File: config.mk
export PLATFORM = asap7
export DESIGN_NAME = tank_access_sequencer
export DESIGN_NICKNAME = d
export VERILOG_FILES = /design/src/rtl/tank_access_sequencer.sv
export SDC_FILE = /design/constraint.sdc
export NUM_CORES = 1
export LEC_CHECK = 0
export BUFFER_PORTS_ARGS = -buffer_cell BUFx2_ASAP7_75t_R
export CAP_MARGIN = 20
export CORE_UTILIZATION = 50
export CORNER = WC
export CTS_BUF_LIST = BUFx8_ASAP7_75t_R
export DETAILED_ROUTE_END_ITERATION = 7
export PLACE_DENSITY_LB_ADDON = 0.1
export SLEW_MARGIN = 20
export SYNTH_ARGS = -nofsm -noshare
export SYNTH_HDL_FRONTEND = slang
export SYNTH_SLANG_ARGS = --single-unit
File: constraint.sdc
# times in ps, capacitances in fF
create_clock -name clk -period 560 [get_ports clk]
set_input_delay 112 -clock clk [delete_from_list [all_inputs] [get_ports clk]]
set_output_delay 112 -clock clk [all_outputs]
set_load 0.5 [all_outputs]
File: src/rtl/tank_access_sequencer.sv
// Purpose : one store request -> one-hot in/out/clr tank selects, timed to the rotating tank position.
// Latency : selects open on the addressed digit/word (>= 2 cycles after req), ack one cycle after the last select cycle.
// Backpressure: req is sampled only while idle; requests arriving while busy are dropped.
// Build option: define LONG_WORD_EN to honour long_wd (full-word transfers); otherwise every transfer is a half word.
module tank_access_sequencer #(
  parameter int NUM_RACKS      = 4,
  parameter int TANKS_PER_RACK = 8,
  parameter int WORDS_PER_TANK = 16,
  parameter int WORD_DIGITS    = 36,
  localparam int NT = NUM_RACKS * TANKS_PER_RACK,
  localparam int RW = (NUM_RACKS > 1) ? $clog2(NUM_RACKS) : 1,
  localparam int TW = (TANKS_PER_RACK > 1) ? $clog2(TANKS_PER_RACK) : 1,
  localparam int WW = (WORDS_PER_TANK > 1) ? $clog2(WORDS_PER_TANK) : 1,
  localparam int DW = (WORD_DIGITS > 1) ? $clog2(WORD_DIGITS) : 1
) (
  input  logic          clk,
  input  logic          reset,
  input  logic          req,
  input  logic          wr,
  input  logic [RW-1:0] rack_sel,
  input  logic [TW-1:0] tank_sel,
  input  logic [WW-1:0] word_sel,
  input  logic          half_sel,
  input  logic          long_wd,
  input  logic          mib,
  input  logic [NT-1:0] tank_mob,
  output logic [NT-1:0] tank_in,
  output logic [NT-1:0] tank_clr,
  output logic [NT-1:0] tank_out,
  output logic          mob,
  output logic [DW-1:0] digit,
  output logic [WW-1:0] word,
  output logic          busy,
  output logic          ack,
  output logic          err
);

  localparam int HALF = WORD_DIGITS / 2;
  localparam int IW   = (NT > 1) ? $clog2(NT) : 1;

`ifdef LONG_WORD_EN
  localparam logic LONG_EN = 1'b1;
`else
  localparam logic LONG_EN = 1'b0;
`endif

  typedef enum logic [1:0] {
    IDLE = 2'd0,
    WAIT = 2'd1,
    XFER = 2'd2,
    DONE = 2'd3
  } state_t;

  // Free-running tank position.
  logic [DW-1:0] digit_q, digit_d;
  logic [WW-1:0] word_q, word_d;

  // Request fields latched at accept.
  state_t        state_q;
  logic          wr_l_q;
  logic [RW-1:0] rack_l_q;
  logic [TW-1:0] tank_l_q;
  logic [WW-1:0] word_l_q;
  logic          half_l_q;
  logic          long_l_q;
  logic          first_q;
  logic [DW-1:0] cnt_q;

  // Registered outputs.
  logic [NT-1:0] tank_in_q, tank_clr_q, tank_out_q;
  logic          busy_q, ack_q, err_q;

  logic [DW-1:0] start_dig;
  logic [DW-1:0] last_cnt;
  logic [IW-1:0] sel_idx;
  logic [NT-1:0] sel_oh;
  logic          range_ok;
  logic          pos_match;

  // Write data goes from main control straight to the rack write gates; the
  // port is kept so the sequencer drops into the old decode path unchanged.
  logic unused_mib;
  assign unused_mib = mib;

  // Next tank position: digit wraps every word time, word wraps every circulation.
  always_comb begin
    digit_d = digit_q + 1'b1;
    word_d  = word_q;
    if (digit_q == DW'(WORD_DIGITS - 1)) begin
      digit_d = '0;
      word_d  = (word_q == WW'(WORDS_PER_TANK - 1)) ? '0 : word_q + 1'b1;
    end
  end

  // Position counters run regardless of the sequencer state.
  always_ff @(posedge clk) begin
    if (reset) begin
      digit_q <= '0;
      word_q  <= '0;
    end else begin
      digit_q <= digit_d;
      word_q  <= word_d;
    end
  end

  // Transfer window and target tank derived from the latched request.
  assign start_dig = (!long_l_q && half_l_q) ? DW'(HALF) : '0;
  assign last_cnt  = long_l_q ? DW'(WORD_DIGITS - 1) : DW'(HALF - 1);
  assign range_ok  = (int'(rack_l_q) < NUM_RACKS) && (int'(tank_l_q) < TANKS_PER_RACK);
  assign sel_idx   = IW'(int'(rack_l_q) * TANKS_PER_RACK + int'(tank_l_q));
  assign sel_oh    = NT'(1) << sel_idx;
  // Compare against the next position so the registered selects rise exactly
  // on the start digit.
  assign pos_match = (digit_d == start_dig) && (word_d == word_l_q);

  // Sequencer: accept, wait for the word to come round, gate it for one window, acknowledge.
  always_ff @(posedge clk) begin
    if (reset) begin
      state_q    <= IDLE;
      wr_l_q     <= 1'b0;
      rack_l_q   <= '0;
      tank_l_q   <= '0;
      word_l_q   <= '0;
      half_l_q   <= 1'b0;
      long_l_q   <= 1'b0;
      first_q    <= 1'b0;
      cnt_q      <= '0;
      tank_in_q  <= '0;
      tank_clr_q <= '0;
      tank_out_q <= '0;
      busy_q     <= 1'b0;
      ack_q      <= 1'b0;
      err_q      <= 1'b0;
    end else begin
      case (state_q)
        IDLE: begin
          ack_q <= 1'b0;
          err_q <= 1'b0;
          if (req) begin
            wr_l_q   <= wr;
            rack_l_q <= rack_sel;
            tank_l_q <= tank_sel;
            word_l_q <= word_sel;
            half_l_q <= half_sel;
            long_l_q <= long_wd & LONG_EN;
            first_q  <= 1'b1;
            busy_q   <= 1'b1;
            state_q  <= WAIT;
          end
        end
        WAIT: begin
          first_q <= 1'b0;
          if (first_q && !range_ok) begin
            err_q   <= 1'b1;
            ack_q   <= 1'b1;
            state_q <= DONE;
          end else if (pos_match) begin
            cnt_q <= '0;
            if (wr_l_q) begin
              tank_in_q  <= sel_oh;
              tank_clr_q <= sel_oh;
            end else begin
              tank_out_q <= sel_oh;
            end
            state_q <= XFER;
          end
        end
        XFER: begin
          if (cnt_q == last_cnt) begin
            tank_in_q  <= '0;
            tank_clr_q <= '0;
            tank_out_q <= '0;
            ack_q      <= 1'b1;
            state_q    <= DONE;
          end else begin
            cnt_q <= cnt_q + 1'b1;
          end
        end
        DONE: begin
          ack_q   <= 1'b0;
          err_q   <= 1'b0;
          busy_q  <= 1'b0;
          state_q <= IDLE;
        end
        default: state_q <= IDLE;
      endcase
    end
  end

  assign tank_in  = tank_in_q;
  assign tank_clr = tank_clr_q;
  assign tank_out = tank_out_q;
  assign mob      = |(tank_mob & tank_out_q);
  assign digit    = digit_q;
  assign word     = word_q;
  assign busy     = busy_q;
  assign ack      = ack_q;
  assign err      = err_q;

endmodule

==> results of run 1 <==
[cells by family (layout without fill, tap and decap cells)]
kind of cell	count (synthesis)	in the layout
buf+inv	173	287
simple gates	222	222
flops	95	95
xor+xnor	8	8
compound gates	133	133
other cells	1	1
[stage by stage]
stage                     TNS (ps)  setup slack [ps]  cell area [um2]  total power [W]  hold slack, ps
after global placement           0              7.40             83.8         0.000211            97.2
after CTS                        0              1.66             86.1         0.000312            79.0
after detailed placement     -1.10             -1.10             83.8         0.000211            98.4
after global routing         -6.42             -3.52             86.6         0.000319            76.8
final                            0              9.59             86.6         0.000311            81.0
after floorplan                  0              6.09             74.8         0.000205            94.5
[cells in the final DEF (no fill, tap or decap), types with 6 or more instances in the layout]
cell and instances:
AO22x1 10, AO21x1 49, AO221x1 8, AND3x1 39, OA21x2 6, BUFx8 9
OR2x2 12, NAND2x1 23, OAI21x1 11, NOR2x1 71, INVx1 87, OA211x2 12
AND2x2 15, DFFHQNx1 95, OR3x1 10, BUFx2 170, BUFx6f 6, AOI21x1 8
AO21x2 23, AND4x1 42
[layout make-up]
| type | instances | area, um2 | area share (%) |
|---|---|---|---|
| multi-input combinational | 363 | 36.1 | 41.7 |
| sequential | 95 | 27.7 | 32.0 |
| timing repair buffer | 183 | 14.1 | 16.3 |
| inverter | 88 | 3.86 | 4.46 |
| tap | 90 | 2.62 | 3.03 |
| clock buffer | 9 | 1.57 | 1.82 |
| clock inverter | 7 | 0.583 | 0.674 |
| tie | 1 | 0.0437 | 0.0505 |
[timing repair]
item                                    CTS  global route
gates resized for setup                   1             3
setup buffers                             0             5
endpoints found under the setup margin    3            54
pin swaps                                 0             2
hold buffers                              0             0
[metal layers]
| layer | wire length (um) | vias up | track usage [%] |
|---|---|---|---|
| M1 | - | 2269 | - |
| M2 | 644 | 2895 | 21.8 |
| M3 | 690 | 337 | 17.4 |
| M4 | 178 | 79 | 3.41 |
| M5 | 67 | 0 | 3.99 |
| M6 | 0 | 0 | 0 |
| M7 | 0 | - | 0 |
[power breakdown]
part / leakage [nW] / internal (W) / switching, W
clock network: 38.9 / 0.0000476 / 0.0000568
logic: 972 / 0.0000172 / 0.0000231
registers: 243 / 0.000162 / 0.00000343
[state kept, by name (all words and copies together) (netlist names)]
name	count
cnt_q	6
state_q	2
word_l_q	4
busy	1
word	4
tank_l_q	3
half_l_q	1
digit	6
tank_out	32
tank_clr	32
ack	1
rack_l_q	2
wr_l_q	1
[worst max path at each step]
stage	slack, ps	startpoint	endpoint	cells after the start
floorplan	6	digit[1]	tank_clr[30]	10
global placement	7	digit[1]	tank_out[22]	9
detailed placement	-1	digit[1]	tank_out[19]	9
CTS	2	digit[1]	tank_clr[29]	10
global route	-4	digit[2]	tank_out[19]	9
finish	10	digit[2]	tank_clr[8]	9
==> metrics.csv, run 1 <==
metric,value,unit
CTS tree,done,
vias in the first global route,5255,
Mapped Avg Cell Area,0.118,um2
compound-gate portion of the synthesized area,19.4,%
area share of the largest cell type after synthesis,37.0,%
Worst R2R Start,digit[2],
post-synthesis register bit count,95,
fin crit period,550,ps
Worst Min Path Start,word_sel[3],
wire length per cell,1.89,um
pwr dens,3590,nW/um2
Worst EP arrival,610,ps
hpwl dp,1180,um
Max Fclk,1820,MHz
cell taking the most area after synthesis,DFFHQNx1,
max incr delay on CP,93,ps
status,finished clean,
most frequent cell after synthesis,DFFHQNx1,
Mapped Nets,680,
XOR/XNOR Fraction of Synth Area,1.72,%
cell family with most CP delay,simple AND/OR/NAND/NOR gates,
worst-case reg-to-reg path depth,9,
Post-Route WL,1580,um
WP buf/inv,2,
H-tree depth,3,
share of cells above drive strength 1,37.8,%
worst vdd ir,1.31,mV
worst min-delay path class,in -> reg,
worst endpoint required time,620,ps
Worst slew margin,35.9,%
insertion delay to the later sink of the worst-skew pair,79,ps
Hold Path End,word_l_q[3],
Adder-Cell Fraction of Synth Area,0,%
Die X-Extent,14.2,um
r2r setup slk,10,ps
TritonCTS Buffers,9,
final core occ,58.4,%
Critical Path Fanout Max,41,
"Max stage delay cell, worst path",DFFHQNx1,
pin count of the biggest net entering global routing,55,
Pre-Repair DR Iteration Count,4,
fin. max-slew vios,0,
Via density,6.67,
Worst-Margin Slew,205,ps
fillers,870,
largest family of logic cells by synthesized area,simple AND/OR/NAND/NOR gates,
WHS Path Cells,2,
Max-Cap Viols,0,
Die ar.,202,um2
top post-synthesis cells by count,"95 x DFFHQNx1, 87 x INVx1, 71 x NOR2x1",
RSZ-0062 raised after global routing,true,
Core Area,148,um2
CP Capture Type,register,
Initial Utilization,50.4,%
DRT antenna net count,0,
R2R Path End,tank_clr[8],
endpoints failing setup,0,
# clock sinks,95,
clock skew,4.88,ps
final cell count without fillers,836,
leakage power,1250,nW
placer's final routability congestion estimate,0.581,
Worst-path clk slew,28,ps
sequential share of the synthesized area,37.0,%
Setup CP Type,reg -> reg,
Fin. Hold Viols,0,
Simple-Gate Fraction of Synth Area,27.2,%
Area Growth Syn to Fin,15.8,%
"Top FF cell, synth",DFFHQNx1,
I/O pin count,158,
total track usage,9.47,%
cell row count,45,
Mapped Area,74.8,um2
Layout Nets,789,
clk buf depth,2,
CP Cell Sequence,BUFx3 -> OR3x1 -> NOR2x1 -> AO221x1 -> AND4x2 -> AO31x2 -> BUFx10 -> AND4x1 -> AO21x1,
Synth area leaders,"DFFHQNx1 37%, NOR2x1 8.3%, BUFx2 6.6%",
period utilisation layout,98.3,%
number of I/O port buffers,154,
DRC Markers,0,
DIE HEIGHT,14.2,um
1st-iter DRT viols,106,
antenna diode count,0,
Placed Cells,815,
CTS root buf,BUFx8,
Ys Warns,1,
Worst setup SP type,register,
Mapped Cells,632,
first-pass GRT wire length,2440,um
Synth cell types,35,
Via Count,5580,
Async SR Flop Fraction,0,%
"Remaining Overflow, GRT",0,
(Power assumes the default switching activity.)
==> inputs of run 2 (changes only) <==
Settings changed: MAX_ROUTING_LAYER set to M5.
==> run 2 against run 1 <==
  * Critical path depth down 1
  * Via count down 0.66%
  * Total power up 1.8%
  * Combinational power down 1%
  * Count of clock-buffer cells in the layout up 3
  * Sequential share of layout area about the same
  * Critical endpoint is now tank_out[13]
  * Largest cell class unchanged
  * Highest routed layer unchanged
==> metrics.csv, run 2 (synthesis results as in run 1) <==
metric,value,unit
status,finished clean,
CTS root buf,BUFx8,
FF+latch area,27.7,um2
clock skew,4.73,ps
fin area,86.6,um2
pin count of the biggest net entering global routing,55,
vias in the first global route,5346,
leakage power,1250,nW
Pre-Repair DR Iteration Count,4,
fin crit period,548,ps
DR WL M4,147,um
total track usage,12.5,%
first-pass GRT wire length,2460,um
Post-Route WL,1600,um
period utilisation layout,97.9,%
fin. max-slew vios,0,
Core Area,148,um2
CTS tree,done,
share of cells above drive strength 1,37.6,%
Max-Cap Viols,0,
M2 wire length,654,um
worst min-delay path class,in -> reg,
hpwl dp,1200,um
fillers,850,
worst endpoint required time,619,ps
Worst setup SP type,register,
DIE HEIGHT,14.2,um
final core occ,58.4,%
cts hold-fix bufs,0,
Worst-path clk slew,26,ps
cell family with most CP delay,simple AND/OR/NAND/NOR gates,
CP Cell Sequence,OR2x2 -> OR5x1 -> OR3x1 -> AOI22x1 -> AO31x2 -> BUFx10 -> AND4x1 -> AO21x1,
max incr delay on CP,100,ps
antenna diode count,0,
# clock sinks,95,
Initial Utilization,50.4,%
Area Growth Syn to Fin,15.7,%
setup ws final,11.5,ps
M3 wire len,709,um
Layout Nets,788,
Fin. Hold Viols,0,
"most common cell after layout, fill and taps aside",BUFx2,
most frequent cells in the layout,"171 x BUFx2, 95 x DFFHQNx1, 88 x INVx1",
H-tree depth,3,
"worst slack, placed",2.09,ps
placed instance area,83.8,um2
clk buf depth,2,
cell row count,45,
1st-iter DRT viols,136,
final cell count without fillers,835,
DRC Markers,0,
Critical Path Fanout Max,41,
Worst EP arrival,608,ps
WP buf/inv,1,
"Remaining Overflow, GRT",0,
Setup CP Type,reg -> reg,
endpoints failing setup,0,
CP Capture Type,register,
insertion delay to the later sink of the worst-skew pair,79,ps
Die X-Extent,14.2,um
Placed Cells,815,
I/O pin count,158,
pwr dens,3660,nW/um2
DRT antenna net count,0,
wire length per cell,1.91,um
Worst slew margin,32.7,%
Worst-Margin Slew,215,ps
Top Metal Used,M5,
Via Count,5543,
Die ar.,202,um2
Max Fclk,1820,MHz
TritonCTS Buffers,9,
placer's final routability congestion estimate,0.624,
area of the multi-input gates,36.1,um2
worst vdd ir,1.30,mV
"Max stage delay cell, worst path",OR5x1,
number of I/O port buffers,154,
Via density,6.64,
WHS,81.9,ps
[run 2: cell types whose count changed in the layout (fill, tap and decap cells not counted)]
cell / delta
INVx5: -1
INVx2: +2
INVx3: -2
BUFx4f: -1
INVx4: -3
BUFx2: +1
INVx1: +1
BUFx8: +3
BUFx6f: -1
[run 2: layer usage]
layer  up-vias  track usage (%)
M1        2267                -
M2        2861             22.2
M3         328             17.9
M4          87             2.87
M5           0             4.20
M6           0                -
M7           -                -
[run 2: layout make-up]
cell class                      instances  share of cell area (%)
Clock inverter                          4                   0.269
Inverter                               88                    4.46
Tap cell                               90                    3.03
Clock buffer                           12                    2.43
Timing Repair Buffer                  182                    16.0
Multi-Input combinational cell        363                    41.7
Sequential cell                        95                    32.0
Tie cell                                1                  0.0505
[run 2: what timing repair did]
| item | in CTS | in global routing |
|---|---|---|
| setup buffers | 0 | 4 |
| gates resized for setup | 0 | 4 |
| setup endpoints to repair | 0 | 50 |
[run 2: worst paths after layout]
kind	from	slack, ps	end	cells after the start
worst max-delay path	digit[1]	12	tank_out[13]	8
worst min-delay path	word_sel[0]	82	word_l_q[0]	2
worst max register to register	digit[1]	12	tank_out[13]	8
worst min register to register	busy	99	busy	2
[run 2: report_power, final]
part / leakage (nW) / switching (W) / internal [W]
Combinational: 969 / 0.0000231 / 0.0000166
Sequential: 243 / 0.00000350 / 0.000162
Clock: 42.4 / 0.0000519 / 0.0000583
[run 2: metrics by stage]
step	power (W)	TNS, ps
2_1_floorplan	0.000205	0
3_3_place_gp	0.000211	0
3_5_place_dp	0.000211	0
4_1_cts	0.000317	0
5_1_grt	0.000325	-0.317
6_report	0.000317	0
==> inputs of run 3 (changes only) <==
Clock period 560 ps to 460 ps, I/O delays scaled along.
==> run 3 against run 2 <==
  * The flow now finishes with violations (negative setup slack)
  * Combinational power is 44% higher
  * Setup slack worse by 66 ps
  * Critical path type unchanged
  * Highest routed layer unchanged
  * Clock power is 16% higher
==> metrics.csv, run 3 (synthesis results as in run 1) <==
metric,value,unit
"Remaining Overflow, GRT",0,
cts hold-fix bufs,0,
leakage power,1350,nW
switching share of total power,26.0,%
worst vdd ir,1.64,mV
CP Cell Sequence,BUFx3 -> OR3x1 -> NOR2x1 -> AO221x1 -> AND4x2 -> AO31x2 -> BUFx12f -> AND4x1 -> AO21x1,
fin crit period,514,ps
CP Capture Type,register,
cell family with most CP delay,simple AND/OR/NAND/NOR gates,
pin count of the biggest net entering global routing,75,
setup ws final,-54.2,ps
Critical Path Fanout Max,25,
Max Fclk,1940,MHz
Worst-path clk slew,27,ps
most frequent cells in the layout,"210 x BUFx2, 95 x DFFHQNx1, 88 x INVx1",
"worst slack, placed",-76.4,ps
Core Area,148,um2
period utilisation layout,112,%
DRT antenna net count,0,
DRC Markers,0,
1st-iter DRT viols,128,
cell row count,45,
status,"complete, but fails checks",
Layout Nets,843,
vias in the first global route,5569,
Clk pwr share,33.1,%
violated checks,negative setup slack,
M2 wire length,695,um
share of cells above drive strength 1,42.0,%
I/O pin count,158,
"most common cell after layout, fill and taps aside",BUFx2,
Sequential Power Share,51.7,%
Setup CP Type,reg -> reg,
endpoints failing setup,72,
# clock sinks,95,
CTS root buf,BUFx8,
placer's final routability congestion estimate,0.639,
insertion delay to the later sink of the worst-skew pair,78,ps
Via Count,5808,
total track usage,12.9,%
"Power, Total",0.000387,W
wire length per cell,1.83,um
DIE HEIGHT,14.2,um
Fin. Hold Viols,0,
Worst setup SP type,register,
WP buf/inv,2,
M3 wire len,702,um
"Max stage delay cell, worst path",DFFHQNx1,
Comb pwr share,15.2,%
Sw Pwr,0.000101,W
RSZ-0062 raised after global routing,true,
antenna diode count,0,
number of I/O port buffers,154,
worst endpoint required time,518,ps
Worst Min Path Start,word_sel[2],
final core occ,61.5,%
Die X-Extent,14.2,um
CTS tree,done,
Worst EP arrival,573,ps
first-pass GRT wire length,2570,um
max incr delay on CP,88,ps
WHS,62.0,ps
DR WL M4,169,um
Die ar.,202,um2
hpwl dp,1210,um
Via density,6.53,
Worst slew margin,29.7,%
CP startpoint,digit[1],
fin. max-slew vios,0,
Pre-Repair DR Iteration Count,4,
TritonCTS Buffers,9,
clk buf depth,2,
pwr dens,4250,nW/um2
Pint,0.000285,W
H-tree depth,3,
Post-Route WL,1630,um
Max-Cap Viols,0,
Worst-Margin Slew,225,ps
Area Growth Syn to Fin,21.9,%
Worst R2R Start,digit[1],
clock skew,5.04,ps
Initial Utilization,50.4,%
worst min-delay path class,in -> reg,
run 3: changes by cell type in the layout (fill, tap and decap cells not counted), sizes merged:
| cell | change |
|---|---|
| INV | +2 |
| AO31 | +1 |
| BUF | +52 |
run 3: through the flow:
stage               TNS (ps)  std cells  area [um2]
global placement       -4044        859        87.3
global route           -4140        890        91.1
finish                 -3303        890        91.1
CTS                    -3246        883        90.5
detailed placement     -4382        859        87.3
floorplan              -4819        632        75.0
run 3: worst paths after layout:
kind,endpoint,slack (ps),depth (start not counted)
hold / removal,word_l_q[2],62,2
hold reg to reg,busy,99,2
setup / recovery,tank_out[11],-54,9
setup reg to reg,tank_out[11],-54,9
run 3: cell type report:
class	instances	area, um2
Clock buffer	10	1.75
Clock inverter	6	0.437
Fill cell	841	57.1
Inverter	88	3.86
Multi-Input combinational cell	364	36.4
Sequential cell	95	27.7
Tap cell	90	2.62
Tie cell	1	0.0437
Timing Repair Buffer	236	18.4
run 3: routing by layer:
layer	part of all wire (%)	GRT usage, %	up-vias
M1	-	-	2380
M2	43	23.9	3013
M3	43	18.0	341
M4	10	2.79	74
M5	4.0	3.81	0
M6	0	-	0
M7	0	-	-
run 3: power by group through the flow:
stage               Combinational (W)  Clock [W]  Sequential, W
floorplan                   0.0000439          0       0.000207
global placement            0.0000547          0       0.000207
detailed placement          0.0000550          0       0.000207
CTS                         0.0000574   0.000130       0.000200
global route                0.0000615   0.000136       0.000200
finish                      0.0000588   0.000128       0.000200
run 3: worst reg2reg max path, stage delays in order, from the launching register on:
cell and delay (ps):
DFFHQNx1 88, BUFx3 39, OR3x1 52, NOR2x1 23
AO221x1 45, AND4x2 66, AO31x2 60, BUFx12f 45
AND4x1 50, AO21x1 26
run 3: what timing repair did:
item | CTS | global route
setup buffers | 6 | 6
gates cloned | 2 | 1
pin swaps | 7 | 1
endpoints found under the setup margin | 72 | 72
resized for setup | 8 | 3
